==> config.mk <==
export PLATFORM = asap7
export DESIGN_NAME = a10_mac_dot_accum
export DESIGN_NICKNAME = d
export VERILOG_FILES = /design/src/rtl/a10_mac_dot_accum_pkg.sv /design/src/rtl/a10_mac_dot_accum_lane.sv /design/src/rtl/a10_mac_dot_accum.sv
export SDC_FILE = /design/constraint.sdc
export NUM_CORES = 1
export LEC_CHECK = 0
export ABC_AREA = 1
export BUFFER_PORTS_ARGS = -buffer_cell BUFx2_ASAP7_75t_R
export CORE_AREA = 2.5 2.5 25.8 26
export CORNER = BC
export CTS_CLUSTER_DIAMETER = 40
export DETAILED_ROUTE_END_ITERATION = 10
export DIE_AREA = 0 0 28.3 28.5
export PLACE_DENSITY = 0.79
export SLEW_MARGIN = 20
export SYNTH_ARGS = -nofsm -noshare
export SYNTH_HDL_FRONTEND = slang
export SYNTH_SLANG_ARGS = --single-unit
==> constraint.sdc <==
# times in ps, capacitances in fF
create_clock -name clock0 -period 580 [get_ports clock0]
set_input_delay 116 -clock clock0 [delete_from_list [all_inputs] [get_ports clock0]]
set_output_delay 116 -clock clock0 [all_outputs]
set_load 2 [all_outputs]
==> src/rtl/a10_mac_dot_accum_pkg.sv <==
// Shared widths, saturation limits and lane-slicing helper for the a10 MAC dot-product accumulator.
package a10_mac_dot_accum_pkg;

  localparam int unsigned MAX_LANES  = 16;
  localparam int unsigned MAX_DATA_W = 18;
  localparam int unsigned MAX_ACC_W  = 64;

  typedef struct packed {
    logic valid;
    logic clear;
    logic last;
  } sb_t;

  // Width of the adder-tree sum; wide enough that LANES full-width products never overflow.
  function automatic int unsigned sum_width(input int unsigned lanes, input int unsigned data_w);
    return 2 * data_w + $clog2(lanes);
  endfunction

  function automatic logic [MAX_ACC_W-1:0] sat_hi(input int unsigned acc_w, input bit is_signed);
    logic [MAX_ACC_W-1:0] ones;
    ones = '1;
    return ones >> (MAX_ACC_W - acc_w + (is_signed ? 1 : 0));
  endfunction

  function automatic logic [MAX_ACC_W-1:0] sat_lo(input int unsigned acc_w, input bit is_signed);
    logic [MAX_ACC_W-1:0] one;
    one = MAX_ACC_W'(1);
    return is_signed ? (one << (acc_w - 1)) : '0;
  endfunction

  function automatic logic [MAX_DATA_W-1:0] lane_slice(
    input logic [MAX_LANES*MAX_DATA_W-1:0] bus,
    input int unsigned                      lane,
    input int unsigned                      data_w
  );
    logic [MAX_DATA_W-1:0] mask;
    mask = '1;
    mask = mask >> (MAX_DATA_W - data_w);
    return MAX_DATA_W'(bus >> (lane * data_w)) & mask;
  endfunction

endpackage

==> src/rtl/a10_mac_dot_accum_lane.sv <==
// One multiplier lane: S1 operand registers followed by the S2 full-width product register.
module a10_mac_lane
  import a10_mac_dot_accum_pkg::*;
#(
  parameter int unsigned DATA_W = 8,
  parameter int unsigned SIGNED = 1
) (
  input  logic                  clock0,
  input  logic                  aclr0,
  input  logic                  ena,
  input  logic [DATA_W-1:0]     a,
  input  logic [DATA_W-1:0]     b,
  output logic [2*DATA_W-1:0]   prod
);

  logic [DATA_W-1:0]   a_r, b_r;
  logic [2*DATA_W-1:0] a_x, b_x, prod_c;

  // Operands widened to the product width so the low 2*DATA_W bits are exact in both modes.
  generate
    if (SIGNED != 0) begin : g_sext
      assign a_x = {{DATA_W{a_r[DATA_W-1]}}, a_r};
      assign b_x = {{DATA_W{b_r[DATA_W-1]}}, b_r};
    end else begin : g_zext
      assign a_x = {{DATA_W{1'b0}}, a_r};
      assign b_x = {{DATA_W{1'b0}}, b_r};
    end
  endgenerate

  assign prod_c = a_x * b_x;

  always_ff @(posedge clock0 or posedge aclr0) begin
    if (aclr0) begin
      a_r  <= '0;
      b_r  <= '0;
      prod <= '0;
    end else if (ena) begin
      a_r  <= a;
      b_r  <= b;
      prod <= prod_c;
    end
  end

endmodule

==> src/rtl/a10_mac_dot_accum.sv <==
// Four-stage pipelined dot-product MAC: lane multipliers, adder tree, saturating accumulator.
module a10_mac_dot_accum
  import a10_mac_dot_accum_pkg::*;
#(
  parameter int unsigned LANES  = 4,
  parameter int unsigned DATA_W = 8,
  parameter int unsigned ACC_W  = 32,
  parameter int unsigned SIGNED = 1
) (
  input  logic                      clock0,
  input  logic                      aclr0,
  input  logic                      ena,
  input  logic                      valid_in,
  input  logic                      clear_in,
  input  logic                      last_in,
  input  logic [LANES*DATA_W-1:0]   dataa,
  input  logic [LANES*DATA_W-1:0]   datab,
  output logic [ACC_W-1:0]          result,
  output logic                      result_valid,
  output logic                      sat
);

  localparam int unsigned SUM_W     = sum_width(LANES, DATA_W);
  localparam bit          IS_SIGNED = (SIGNED != 0);
  localparam logic [ACC_W-1:0] ACC_MAX = ACC_W'(sat_hi(ACC_W, IS_SIGNED));
  localparam logic [ACC_W-1:0] ACC_MIN = ACC_W'(sat_lo(ACC_W, IS_SIGNED));

  logic [DATA_W-1:0]   lane_a [LANES];
  logic [DATA_W-1:0]   lane_b [LANES];
  logic [2*DATA_W-1:0] prod   [LANES];

  sb_t                 sb_in, sb1, sb2, sb3;
  logic [SUM_W-1:0]    sum_c, sum3;
  logic [ACC_W-1:0]    acc, acc_n;
  logic                sat_r, sat_n, rv_r;
  logic [ACC_W:0]      sum_x, acc_x, cand;
  logic                ovf, ovf_neg;

  genvar gi;
  generate
    for (gi = 0; gi < LANES; gi++) begin : g_lane
      assign lane_a[gi] = DATA_W'(lane_slice((MAX_LANES*MAX_DATA_W)'(dataa), gi, DATA_W));
      assign lane_b[gi] = DATA_W'(lane_slice((MAX_LANES*MAX_DATA_W)'(datab), gi, DATA_W));

      a10_mac_lane #(
        .DATA_W (DATA_W),
        .SIGNED (SIGNED)
      ) u_lane (
        .clock0 (clock0),
        .aclr0  (aclr0),
        .ena    (ena),
        .a      (lane_a[gi]),
        .b      (lane_b[gi]),
        .prod   (prod[gi])
      );
    end
  endgenerate

  assign sb_in = '{valid: valid_in, clear: clear_in, last: last_in};

  always_comb begin
    sum_c = '0;
    for (int unsigned i = 0; i < LANES; i++) begin
      sum_c = sum_c + (IS_SIGNED ? SUM_W'($signed(prod[i])) : SUM_W'(prod[i]));
    end
  end

  // One guard bit above ACC_W exposes overflow for both the clear load and the running add.
  always_comb begin
    sum_x   = IS_SIGNED ? (ACC_W+1)'($signed(sum3)) : (ACC_W+1)'(sum3);
    acc_x   = IS_SIGNED ? {acc[ACC_W-1], acc} : {1'b0, acc};
    cand    = sb3.clear ? sum_x : (acc_x + sum_x);
    ovf     = IS_SIGNED ? (cand[ACC_W] != cand[ACC_W-1]) : cand[ACC_W];
    ovf_neg = IS_SIGNED & cand[ACC_W];
    acc_n   = cand[ACC_W-1:0];
    if (ovf) begin
      acc_n = ovf_neg ? ACC_MIN : ACC_MAX;
    end
    sat_n   = sb3.clear ? ovf : (sat_r | ovf);
  end

  always_ff @(posedge clock0 or posedge aclr0) begin
    if (aclr0) begin
      sb1   <= '0;
      sb2   <= '0;
      sb3   <= '0;
      sum3  <= '0;
      acc   <= '0;
      sat_r <= 1'b0;
      rv_r  <= 1'b0;
    end else if (ena) begin
      sb1  <= sb_in;
      sb2  <= sb1;
      sb3  <= sb2;
      sum3 <= sum_c;
      rv_r <= sb3.valid & sb3.last;
      if (sb3.valid) begin
        acc   <= acc_n;
        sat_r <= sat_n;
      end
    end else begin
      rv_r <= 1'b0;
    end
  end

  assign result       = acc;
  assign sat          = sat_r;
  assign result_valid = rv_r;

endmodule

==> impl_metrics.tcl, run 1 <==
set metrics [dict create \
    postCtsSetupBuffers 0 \
    syn2layout_area_growth_pct 6.032 \
    antenna_cells 0 \
    cts_buffer_depth 2 \
    fill_cells 2742 \
    setup_violations 0 \
    routed_wl_mm 5.618 \
    finalWorstSetupSlack_ps 76.01 \
    hold_buffers 0 \
    nets 3199 \
    ys_ff_latch 189 \
    grt_max_degree 119 \
    synth_comb_area_leader "simple AND/OR/NAND/NOR gates" \
    synth-compound-area-share_pct 18.07 \
    slowest_delay_ps 88 \
    detail-route-antenna-nets 0 \
    cts_resized 0 \
    fmaxAchievable_mhz 1984 \
    netlist_instances 2722 \
    min_to "g_lane[2].u_lane.prod[7]$_DFFE_PP0P_" \
    clk_pin_slew_ps 12 \
    r2r_setup_slack_ps 76 \
    synth-main-ff-cell "DFFASRHQNx1" \
    cp.required_ps 627 \
    via_count 20826 \
    cts_tree "done" \
    min_period_ps 504.0 \
    viasPerCell 6.709 \
    slew_headroom_pct 27.45 \
    worst_hold_path.num_cells 1 \
    critical_path_class "register to register" \
    die_h_um 28.50 \
    ir_worst_vdd_uv 12910 \
    m3_length_mm 3.079 \
    gr-usage-m3_pct 19.21 \
    wl_m2_mm 1.948 \
    die_area_um2 806.6 \
    ioPinCount 104 \
    die_w_um 28.30 \
    synth-seq-area-share_pct 22.32 \
    port_buffers 103 \
    grt_use_total_pct 8.688 \
    cp-start-kind "register" \
    insertion_delay_ps 65 \
    rr_endpoint "result[18]$_DFFE_PP0P_" \
    cp.buffers_inverters 3 \
    fin_cells 3104 \
    drive_above_1_share_pct 21.01 \
    crit_path_top_delay_cell "INVx1" \
    worstMarginPinSlew_ps 232.2 \
    grt_pass1_wl_mm 9.512 \
    first_pass_iters 5 \
    drt_iter0_markers 445 \
    critPathCaptureType "register" \
    placed_area_um2 333.1 \
    syn_avg_cell_area_um2 0.1179 \
    grt_use_m4_pct 2.056 \
    yosysWarnings 1 \
    final_common_cell "INVx1" \
    netlist_area_um2 321.0 \
    p_leak_nw 198.9 \
    synth_fa_ha_area_share_pct 13.88 \
    initial_core_util_pct 59.53 \
    wire_per_inst_um 1.810 \
    gr-total-overflow 0 \
    powerDensity_mw_per_mm2 20350 \
    synthSimpleGateAreaFrac_pct 23.60 \
    dp.cells 3074 \
    hold_path_class "register to register" \
    synth-xor-area-share_pct 11.00 \
    detailedPlace.worstSlack_ps 80.53 \
    grt_pass1_vias 20409 \
    layout_common_cells "INVx1, NOR2x1, AO21x1" \
    cap_viol_max_count 0 \
    run_status "completed" \
    drc 0 \
    worstPathCellList "BUFx3 -> XOR2x2 -> NAND2x1 -> NOR2x1 -> AND3x1 -> AND3x1 -> NAND2x1 -> NAND2x1 -> AOI21x1 -> INVx1 -> AO32x1 -> FAx1 -> AND3x1 -> INVx1 -> OA21x2 -> OA22x2" \
    cts_root_buf "BUFx8" \
    drv_slew 0 \
    r2r_start "sum3[17]$_DFFE_PP0P_" \
    cp.arrival_ps 551 \
    htreeDepth 4 \
    worst-r2r-cell-count 16 \
    fin_tns_setup_ps 0 \
    dp_hpwl_mm 4.674 \
    m4_length_um 452 \
    critPathMaxFanout 17 \
    rows 86 \
    core-area_um2 539.2 \
    top_usage_layer "M3" \
    numClockSinks 189 \
    rsz0062_at_grt "false" \
    m2_usage_pct 18.79 \
    cp_top_family "simple AND/OR/NAND/NOR gates" \
    finalCritPeriodShare_pct 86.90 \
    gp_congestion 0.5749 \
    finClkSkew_ps 7.532 \
    design_area_um2 340.3 \
    min_from "g_lane[2].u_lane.prod[7]$_DFFE_PP0P_" \
    synthArstFlopShare_pct 100.0 \
    cts-buffers-inserted 17 \
    synth_cell_types 38 \
    final-hold-violation-count 0 \
]
sequential cells by signal (all words and copies together), names as in the netlist:
register	count
sb1	3
sb2	3
result	32
result_valid	1
g_lane.u_lane.b_r	32
sb3	3
sum3	18
g_lane.u_lane.prod	64
g_lane.u_lane.a_r	32
sat	1
cells in the mapped netlist (41+ instances only):
cell type    instances  area [µm²]
INVx1              576       25.19
NOR2x1             475       41.55
AO21x1             233       20.38
FAx1               208       42.46
DFFASRHQNx1        189       71.65
XOR2x2             177       28.39
AND2x2             131       11.46
NAND2x1            131       11.46
AOI21x1             92       10.73
OAI21x1             92       10.73
BUFx2               91       6.634
OA21x2              58       5.919
XNOR2x2             41       6.576
area by class of cell:
cell class / instances / area, µm² / area share (%)
multi-input cells: 1825 / 213.6 / 62.77
flip-flops and latches: 189 / 71.65 / 21.05
inverters: 587 / 25.98 / 7.634
repair buffers: 112 / 8.573 / 2.519
tie cells: 189 / 8.267 / 2.429
clock buffers: 19 / 5.555 / 1.632
well taps: 172 / 5.016 / 1.474
clock inverters: 11 / 1.677 / 0.4927
worst reg2reg max path, stage delays in order (launching register included):
cell	delay, ps
DFFASRHQNx1	66
BUFx3	34
XOR2x2	34
NAND2x1	11
NOR2x1	11
AND3x1	22
AND3x1	20
NAND2x1	8
NAND2x1	16
AOI21x1	12
INVx1	7
AO32x1	21
FAx1	39
AND3x1	50
INVx1	90
OA21x2	30
OA22x2	17
power breakdown:
| part | leakage (nW) | total (mW) | switching (mW) | internal (mW) |
|---|---|---|---|---|
| registers | 22.1 | 0.908 | 0.212 | 0.696 |
| clock network | 6.38 | 0.507 | 0.219 | 0.287 |
| logic | 170 | 5.51 | 2.81 | 2.70 |
| total | 199 | 6.92 | 3.24 | 3.69 |
logic make-up after synthesis:
kind of cell | after synthesis
flops | 189
buf+inv | 707
other cells | 1
fa+ha+maj | 224
simple gates | 832
compound gates | 549
xor+xnor | 220
how the worst max path moves through the flow:
stage,start,to,depth (start not counted)
floorplan,aclr0,g_lane[0].u_lane.a_r[0]$_DFFE_PP0P_,1
global placement,g_lane[0].u_lane.b_r[4]$_DFFE_PP0P_,g_lane[0].u_lane.prod[15]$_DFFE_PP0P_,22
detailed placement,g_lane[0].u_lane.b_r[4]$_DFFE_PP0P_,g_lane[0].u_lane.prod[15]$_DFFE_PP0P_,22
CTS,g_lane[0].u_lane.b_r[4]$_DFFE_PP0P_,g_lane[0].u_lane.prod[15]$_DFFE_PP0P_,22
global route,g_lane[3].u_lane.a_r[7]$_DFFE_PP0P_,g_lane[3].u_lane.prod[14]$_DFFE_PP0P_,22
finish,sum3[17]$_DFFE_PP0P_,result[18]$_DFFE_PP0P_,16
routing by layer:
| metal | share of wire [%] | up-vias |
|---|---|---|
| M7 | 0 | - |
| M1 | - | 7984 |
| M6 | 0 | 0 |
| M3 | 55 | 911 |
| M4 | 8.0 | 122 |
| M5 | 2.5 | 2 |
| M2 | 35 | 11807 |
per-stage QoR:
step | hold slack [ps] | utilization [%] | power [mW]
after floorplan | 37.38 | - | 5.993
after global placement | 39.03 | 61.78 | 6.363
after detailed placement | 39.18 | 61.78 | 6.432
after CTS | 39.69 | 63.12 | 6.949
after global routing | 40.55 | 63.12 | 7.223
final | 39.59 | 63.12 | 6.925
Power figures use the tool's default switching activity.
==> inputs of run 2 (changes only) <==
--- a/config.mk
+++ b/config.mk
@@ -12,7 +12,7 @@
 export CTS_CLUSTER_DIAMETER = 40
 export DETAILED_ROUTE_END_ITERATION = 10
 export DIE_AREA = 0 0 28.3 28.5
-export PLACE_DENSITY = 0.79
+export PLACE_DENSITY_LB_ADDON = 0.08
 export SLEW_MARGIN = 20
 export SYNTH_ARGS = -nofsm -noshare
 export SYNTH_HDL_FRONTEND = slang
==> impl_metrics.tcl, run 2 (synthesized netlist as in run 1, its figures left out) <==
set metrics [dict create \
    grt_pass1_vias 19819 \
    finalCritPeriodShare_pct 92.08 \
    viasPerCell 6.694 \
    antenna_cells 0 \
    drc 0 \
    switching_share_pct 46.48 \
    core-area_um2 539.2 \
    die_area_um2 806.6 \
    via_count 20813 \
    largest_reg_flops 64 \
    p_leak_nw 199.7 \
    drive_above_1_share_pct 21.14 \
    ir_worst_vdd_uv 11670 \
    ioPinCount 104 \
    cap_viol_max_count 0 \
    critPathCaptureType "register" \
    powerDensity_mw_per_mm2 20400 \
    die_h_um 28.50 \
    setup_violations 0 \
    final-hold-violation-count 0 \
    combPwrFrac_pct 79.2 \
    drt_iter0_markers 557 \
    grt_max_degree 115 \
    gp_congestion 0.5885 \
    insertion_delay_ps 67 \
    worst_hold_path.num_cells 1 \
    cts_buffer_depth 2 \
    routed_wl_mm 5.813 \
    pwr-share-seq_pct 13.0 \
    rsz0062_at_grt "false" \
    postCtsSetupBuffers 0 \
    slew_headroom_pct 26.06 \
    port_buffers 103 \
    final_common_cell "INVx1" \
    gr-total-overflow 0 \
    critPathMaxFanout 17 \
    detail-route-antenna-nets 0 \
    cts_tree "done" \
    worstMarginPinSlew_ps 236.6 \
    die_w_um 28.30 \
    run_status "completed" \
    dp_hpwl_mm 4.806 \
    wire_per_inst_um 1.870 \
    hold_path_class "register to register" \
    fin_tns_setup_ps 0 \
    power.total_mw 6.953 \
    cp.required_ps 626 \
    cp.arrival_ps 580 \
    min_period_ps 534.0 \
    syn2layout_area_growth_pct 6.173 \
    finClkSkew_ps 11.01 \
    grt_pass1_wl_mm 9.700 \
    cp-start-kind "register" \
    p_int_mw 3.721 \
    cts_resized 0 \
    nets 3203 \
    first_pass_iters 4 \
    rows 86 \
    layout_common_cells "INVx1, NOR2x1, AO21x1" \
    p_sw_mw 3.232 \
    fmaxAchievable_mhz 1873 \
    top_register "g_lane.u_lane.prod" \
    worst-r2r-cell-count 15 \
    critical_path_class "register to register" \
    cts-buffers-inserted 17 \
    hold_buffers 0 \
    power.share.clock_pct 7.8 \
    grt_use_total_pct 8.952 \
    numClockSinks 189 \
    drv_slew 0 \
    initial_core_util_pct 59.53 \
    cts_root_buf "BUFx8" \
    clk_pin_slew_ps 11 \
    htreeDepth 4 \
]
run 2: cell type report:
| type | count | area [µm²] |
|---|---|---|
| flip-flops and latches | 189 | 71.65 |
| clock buffers | 22 | 6.299 |
| multi-input cells | 1825 | 213.6 |
| fillers | 3080 | 198.4 |
| tie cells | 189 | 8.267 |
| inverters | 587 | 25.98 |
| clock inverters | 9 | 1.094 |
| well taps | 172 | 5.016 |
| repair buffers | 116 | 8.865 |
run 2: critical path, cell delays in order (launching register included):
cell         delay, ps
DFFASRHQNx1         71
BUFx3               34
XNOR2x2             29
NOR2x1              17
AO21x1              26
AO221x1             27
NOR2x1              10
NAND2x1             13
AOI21x1             14
INVx1                7
AO32x1              24
FAx1                42
AND3x1              54
INVx1               94
OA21x2              30
OA22x2              17
run 2: worst paths after layout:
kind                                                       from                                   end  slack (ps)
min in group asynchronous                                 aclr0                 result[8]$_DFFE_PP0P_          77
hold reg to reg            g_lane[2].u_lane.prod[7]$_DFFE_PP0P_  g_lane[2].u_lane.prod[7]$_DFFE_PP0P_          39
setup reg to reg                           sum3[17]$_DFFE_PP0P_                result[17]$_DFFE_PP0P_          46
hold / removal             g_lane[2].u_lane.prod[7]$_DFFE_PP0P_  g_lane[2].u_lane.prod[7]$_DFFE_PP0P_          39
max in group asynchronous                                 aclr0   g_lane[0].u_lane.b_r[2]$_DFFE_PP0P_         362
setup / recovery                           sum3[17]$_DFFE_PP0P_                result[17]$_DFFE_PP0P_          46
run 2: stage by stage:
step / area, µm² / hold WS, ps / utilization [%] / worst slack [ps] / instances
after detailed placement: 333.4 / 38.90 / 61.84 / 58.35 / 3078
after global routing: 340.8 / 40.56 / 63.21 / 35.37 / 3109
after global placement: 333.4 / 39.00 / 61.84 / 67.49 / 3078
after CTS: 340.8 / 39.31 / 63.21 / 57.56 / 3109
after floorplan: 329.2 / 37.38 / - / 107.2 / 2910
final: 340.8 / 39.26 / 63.21 / 45.96 / 3109
run 2: power by group through the flow:
stage | Sequential (mW) | Clock (mW) | Combinational [mW]
CTS | 0.906 | 0.547 | 5.53
global route | 0.917 | 0.564 | 5.77
finish | 0.906 | 0.540 | 5.51
detailed placement | 0.915 | 0 | 5.51
floorplan | 0.836 | 0 | 5.16
global placement | 0.912 | 0 | 5.47
run 2: per-layer routing:
metal  GRT usage (%)  up-vias  wire [µm]
M7                 0        -          0
M6                 0        0          1
M5             1.667        2        107
M4             1.985      111        491
M3             18.95      909       3044
M2             20.71    11799       2167
M1                 -     7992          -
==> inputs of run 3 (changes only) <==
--- a/config.mk
+++ b/config.mk
@@ -16,4 +16,6 @@
 export SLEW_MARGIN = 20
 export SYNTH_ARGS = -nofsm -noshare
 export SYNTH_HDL_FRONTEND = slang
+export SYNTH_HIERARCHICAL = 1
+export SYNTH_MINIMUM_KEEP_SIZE = 0
 export SYNTH_SLANG_ARGS = --single-unit
==> impl_metrics.tcl, run 3 <==
set metrics [dict create \
    synthDominantCellAreaShare_pct 22.36 \
    viasPerCell 6.726 \
    die_w_um 28.30 \
    htreeDepth 4 \
    setup_violations 0 \
    p_leak_nw 197.9 \
    numClockSinks 189 \
    final-hold-violation-count 0 \
    grt_pass1_wl_mm 9.614 \
    cts_resized 0 \
    rows 86 \
    cts-buffers-inserted 17 \
    synth_commonest_cells "INVx1, NOR2x1, AO21x1, FAx1, DFFASRHQNx1" \
    port_buffers 103 \
    synth-seq-area-share_pct 22.36 \
    netlist_area_um2 320.5 \
    worst-r2r-cell-count 16 \
    finalWorstSetupSlack_ps 100.0 \
    worstMarginPinSlew_ps 234.6 \
    whs_ps 39.32 \
    dp_hpwl_mm 4.833 \
    gr-total-overflow 0 \
    cp.arrival_ps 527 \
    antenna_cells 0 \
    die_h_um 28.50 \
    r2r_setup_slack_ps 100 \
    postCtsSetupBuffers 0 \
    cts_root_buf "BUFx8" \
    insertion_delay_ps 64 \
    hold_buffers 0 \
    clk_pin_slew_ps 12 \
    min_period_ps 480.0 \
    critPathMaxFanout 9 \
    yosysMostFrequentCell "INVx1" \
    critPathCaptureType "register" \
    design_area_um2 336.6 \
    cap_viol_max_count 0 \
    ir_worst_vdd_uv 10180 \
    run_status "completed" \
    synth.area.top_cells "DFFASRHQNx1, FAx1, NOR2x1, XOR2x2, INVx1" \
    layout_common_cells "INVx1, NOR2x1, AO21x1" \
    critical_path_class "register to register" \
    initial_core_util_pct 59.44 \
    gp_congestion 0.5901 \
    yosysWarnings 36 \
    fmaxAchievable_mhz 2083 \
    drv_slew 0 \
    hold_path_class "register to register" \
    synthArstFlopShare_pct 100.0 \
    rr_endpoint "g_lane[2].u_lane/prod[14]$_DFFE_PP0P_" \
    drive_above_1_share_pct 21.00 \
    core-area_um2 539.2 \
    synth_cell_types 41 \
    top_register "g_lane.u_lane/prod" \
    fill_cells 3043 \
    detail-route-antenna-nets 0 \
    cp-start-kind "register" \
    slew_headroom_pct 26.67 \
    crit_path_end "g_lane[2].u_lane/prod[14]$_DFFE_PP0P_" \
    synth_top_area_cell "DFFASRHQNx1" \
    syn2layout_area_growth_pct 5.027 \
    drc 0 \
    grt_max_degree 83 \
    cts_tree "done" \
    wire_per_inst_um 1.885 \
    finClkSkew_ps 6.837 \
    final_common_cell "INVx1" \
    ys_ff_latch 189 \
    powerDensity_mw_per_mm2 21710 \
    grt_pass1_vias 19665 \
    placed_area_um2 329.0 \
    largest_reg_flops 64 \
    via_count 20567 \
    cp.required_ps 627 \
    nets 3164 \
    fin_tns_setup_ps 0 \
    cts_buffer_depth 2 \
    rsz0062_at_grt "false" \
    first_pass_iters 4 \
    syn_avg_cell_area_um2 0.1194 \
    netlist_instances 2683 \
    grt_use_total_pct 8.924 \
    routed_wl_mm 5.763 \
    synth-main-ff-cell "DFFASRHQNx1" \
    r2r_start "g_lane[2].u_lane/b_r[4]$_DFFE_PP0P_" \
    finalCritPeriodShare_pct 82.75 \
    die_area_um2 806.6 \
    crit_start "g_lane[2].u_lane/b_r[4]$_DFFE_PP0P_" \
    power.total_mw 7.308 \
    drt_iter0_markers 553 \
    detailedPlace.worstSlack_ps 101.3 \
    ioPinCount 104 \
]
==> run 3: stage by stage <==
| step | util, % | std cells |
|---|---|---|
| 6_report | 62.43 | 3058 |
| 5_1_grt | 62.43 | 3058 |
| 4_1_cts | 62.43 | 3058 |
| 3_5_place_dp | 61.01 | 3026 |
| 3_3_place_gp | 61.01 | 3026 |
| 2_1_floorplan | - | 2867 |
==> run 3: final cells by class <==
class	count	area (µm²)	area share, %
Multi-Input combinational cell	1819	211.7	62.89
Sequential cell	189	71.65	21.29
Inverter	546	23.93	7.109
Timing Repair Buffer	111	8.427	2.504
Tie cell	189	8.267	2.456
Clock buffer	21	6.124	1.819
Tap cell	172	5.016	1.490
Clock inverter	11	1.502	0.4462
==> run 3: worst min path at each step <==
stage / slack (ps) / from / cells past startpoint / to
final: 39 / g_lane[2].u_lane/prod[6]$_DFFE_PP0P_ / 1 / g_lane[2].u_lane/prod[6]$_DFFE_PP0P_
after global routing: 40 / g_lane[2].u_lane/prod[6]$_DFFE_PP0P_ / 1 / g_lane[2].u_lane/prod[6]$_DFFE_PP0P_
after CTS: 39 / g_lane[3].u_lane/prod[6]$_DFFE_PP0P_ / 1 / g_lane[3].u_lane/prod[6]$_DFFE_PP0P_
after detailed placement: 39 / g_lane[2].u_lane/prod[6]$_DFFE_PP0P_ / 1 / g_lane[2].u_lane/prod[6]$_DFFE_PP0P_
after global placement: 39 / g_lane[1].u_lane/prod[6]$_DFFE_PP0P_ / 1 / g_lane[1].u_lane/prod[6]$_DFFE_PP0P_
after floorplan: 37 / g_lane[0].u_lane/prod[6]$_DFFE_PP0P_ / 1 / g_lane[0].u_lane/prod[6]$_DFFE_PP0P_
==> run 3: per-layer routing <==
layer	wire (µm)	vias up	global-route usage [%]
M1	-	7781	-
M3	2964	891	18.38
M2	2150	11766	20.52
M6	0	0	0
M7	0	-	0
M4	488	123	2.357
M5	159	6	2.133
==> run 3: logic make-up (layout without fill, tap and decap cells) <==
kind of cell | Yosys count | in the layout | synth area share, %
xor+xnor | 209 | 209 | 10.49
buf+inv | 670 | 689 | 11.52
compound gates | 519 | 519 | 16.84
other cells | 5 | 189 | 0.06824
fa+ha+maj | 241 | 241 | 14.90
simple gates | 850 | 850 | 23.83
flops | 189 | 189 | 22.36
==> run 3: power by group <==
part           internal [mW]  switching (mW)  leakage, nW
clock                  0.317           0.226         7.02
sequential             0.697           0.215         22.2
combinational           2.83            3.03          169
==> run 3: critical path: stages, from the launching register on <==
cell         delay [ps]
DFFASRHQNx1          74
XOR2x1               35
NAND2x2              14
AND3x1               29
INVx1                22
FAx1                 55
FAx1                 37
INVx1                15
FAx1                 58
AND2x2               27
NOR2x1               14
INVx1                10
NOR2x1               13
NAND2x1               9
OAI21x1              10
XOR2x2               25
AO21x1               13
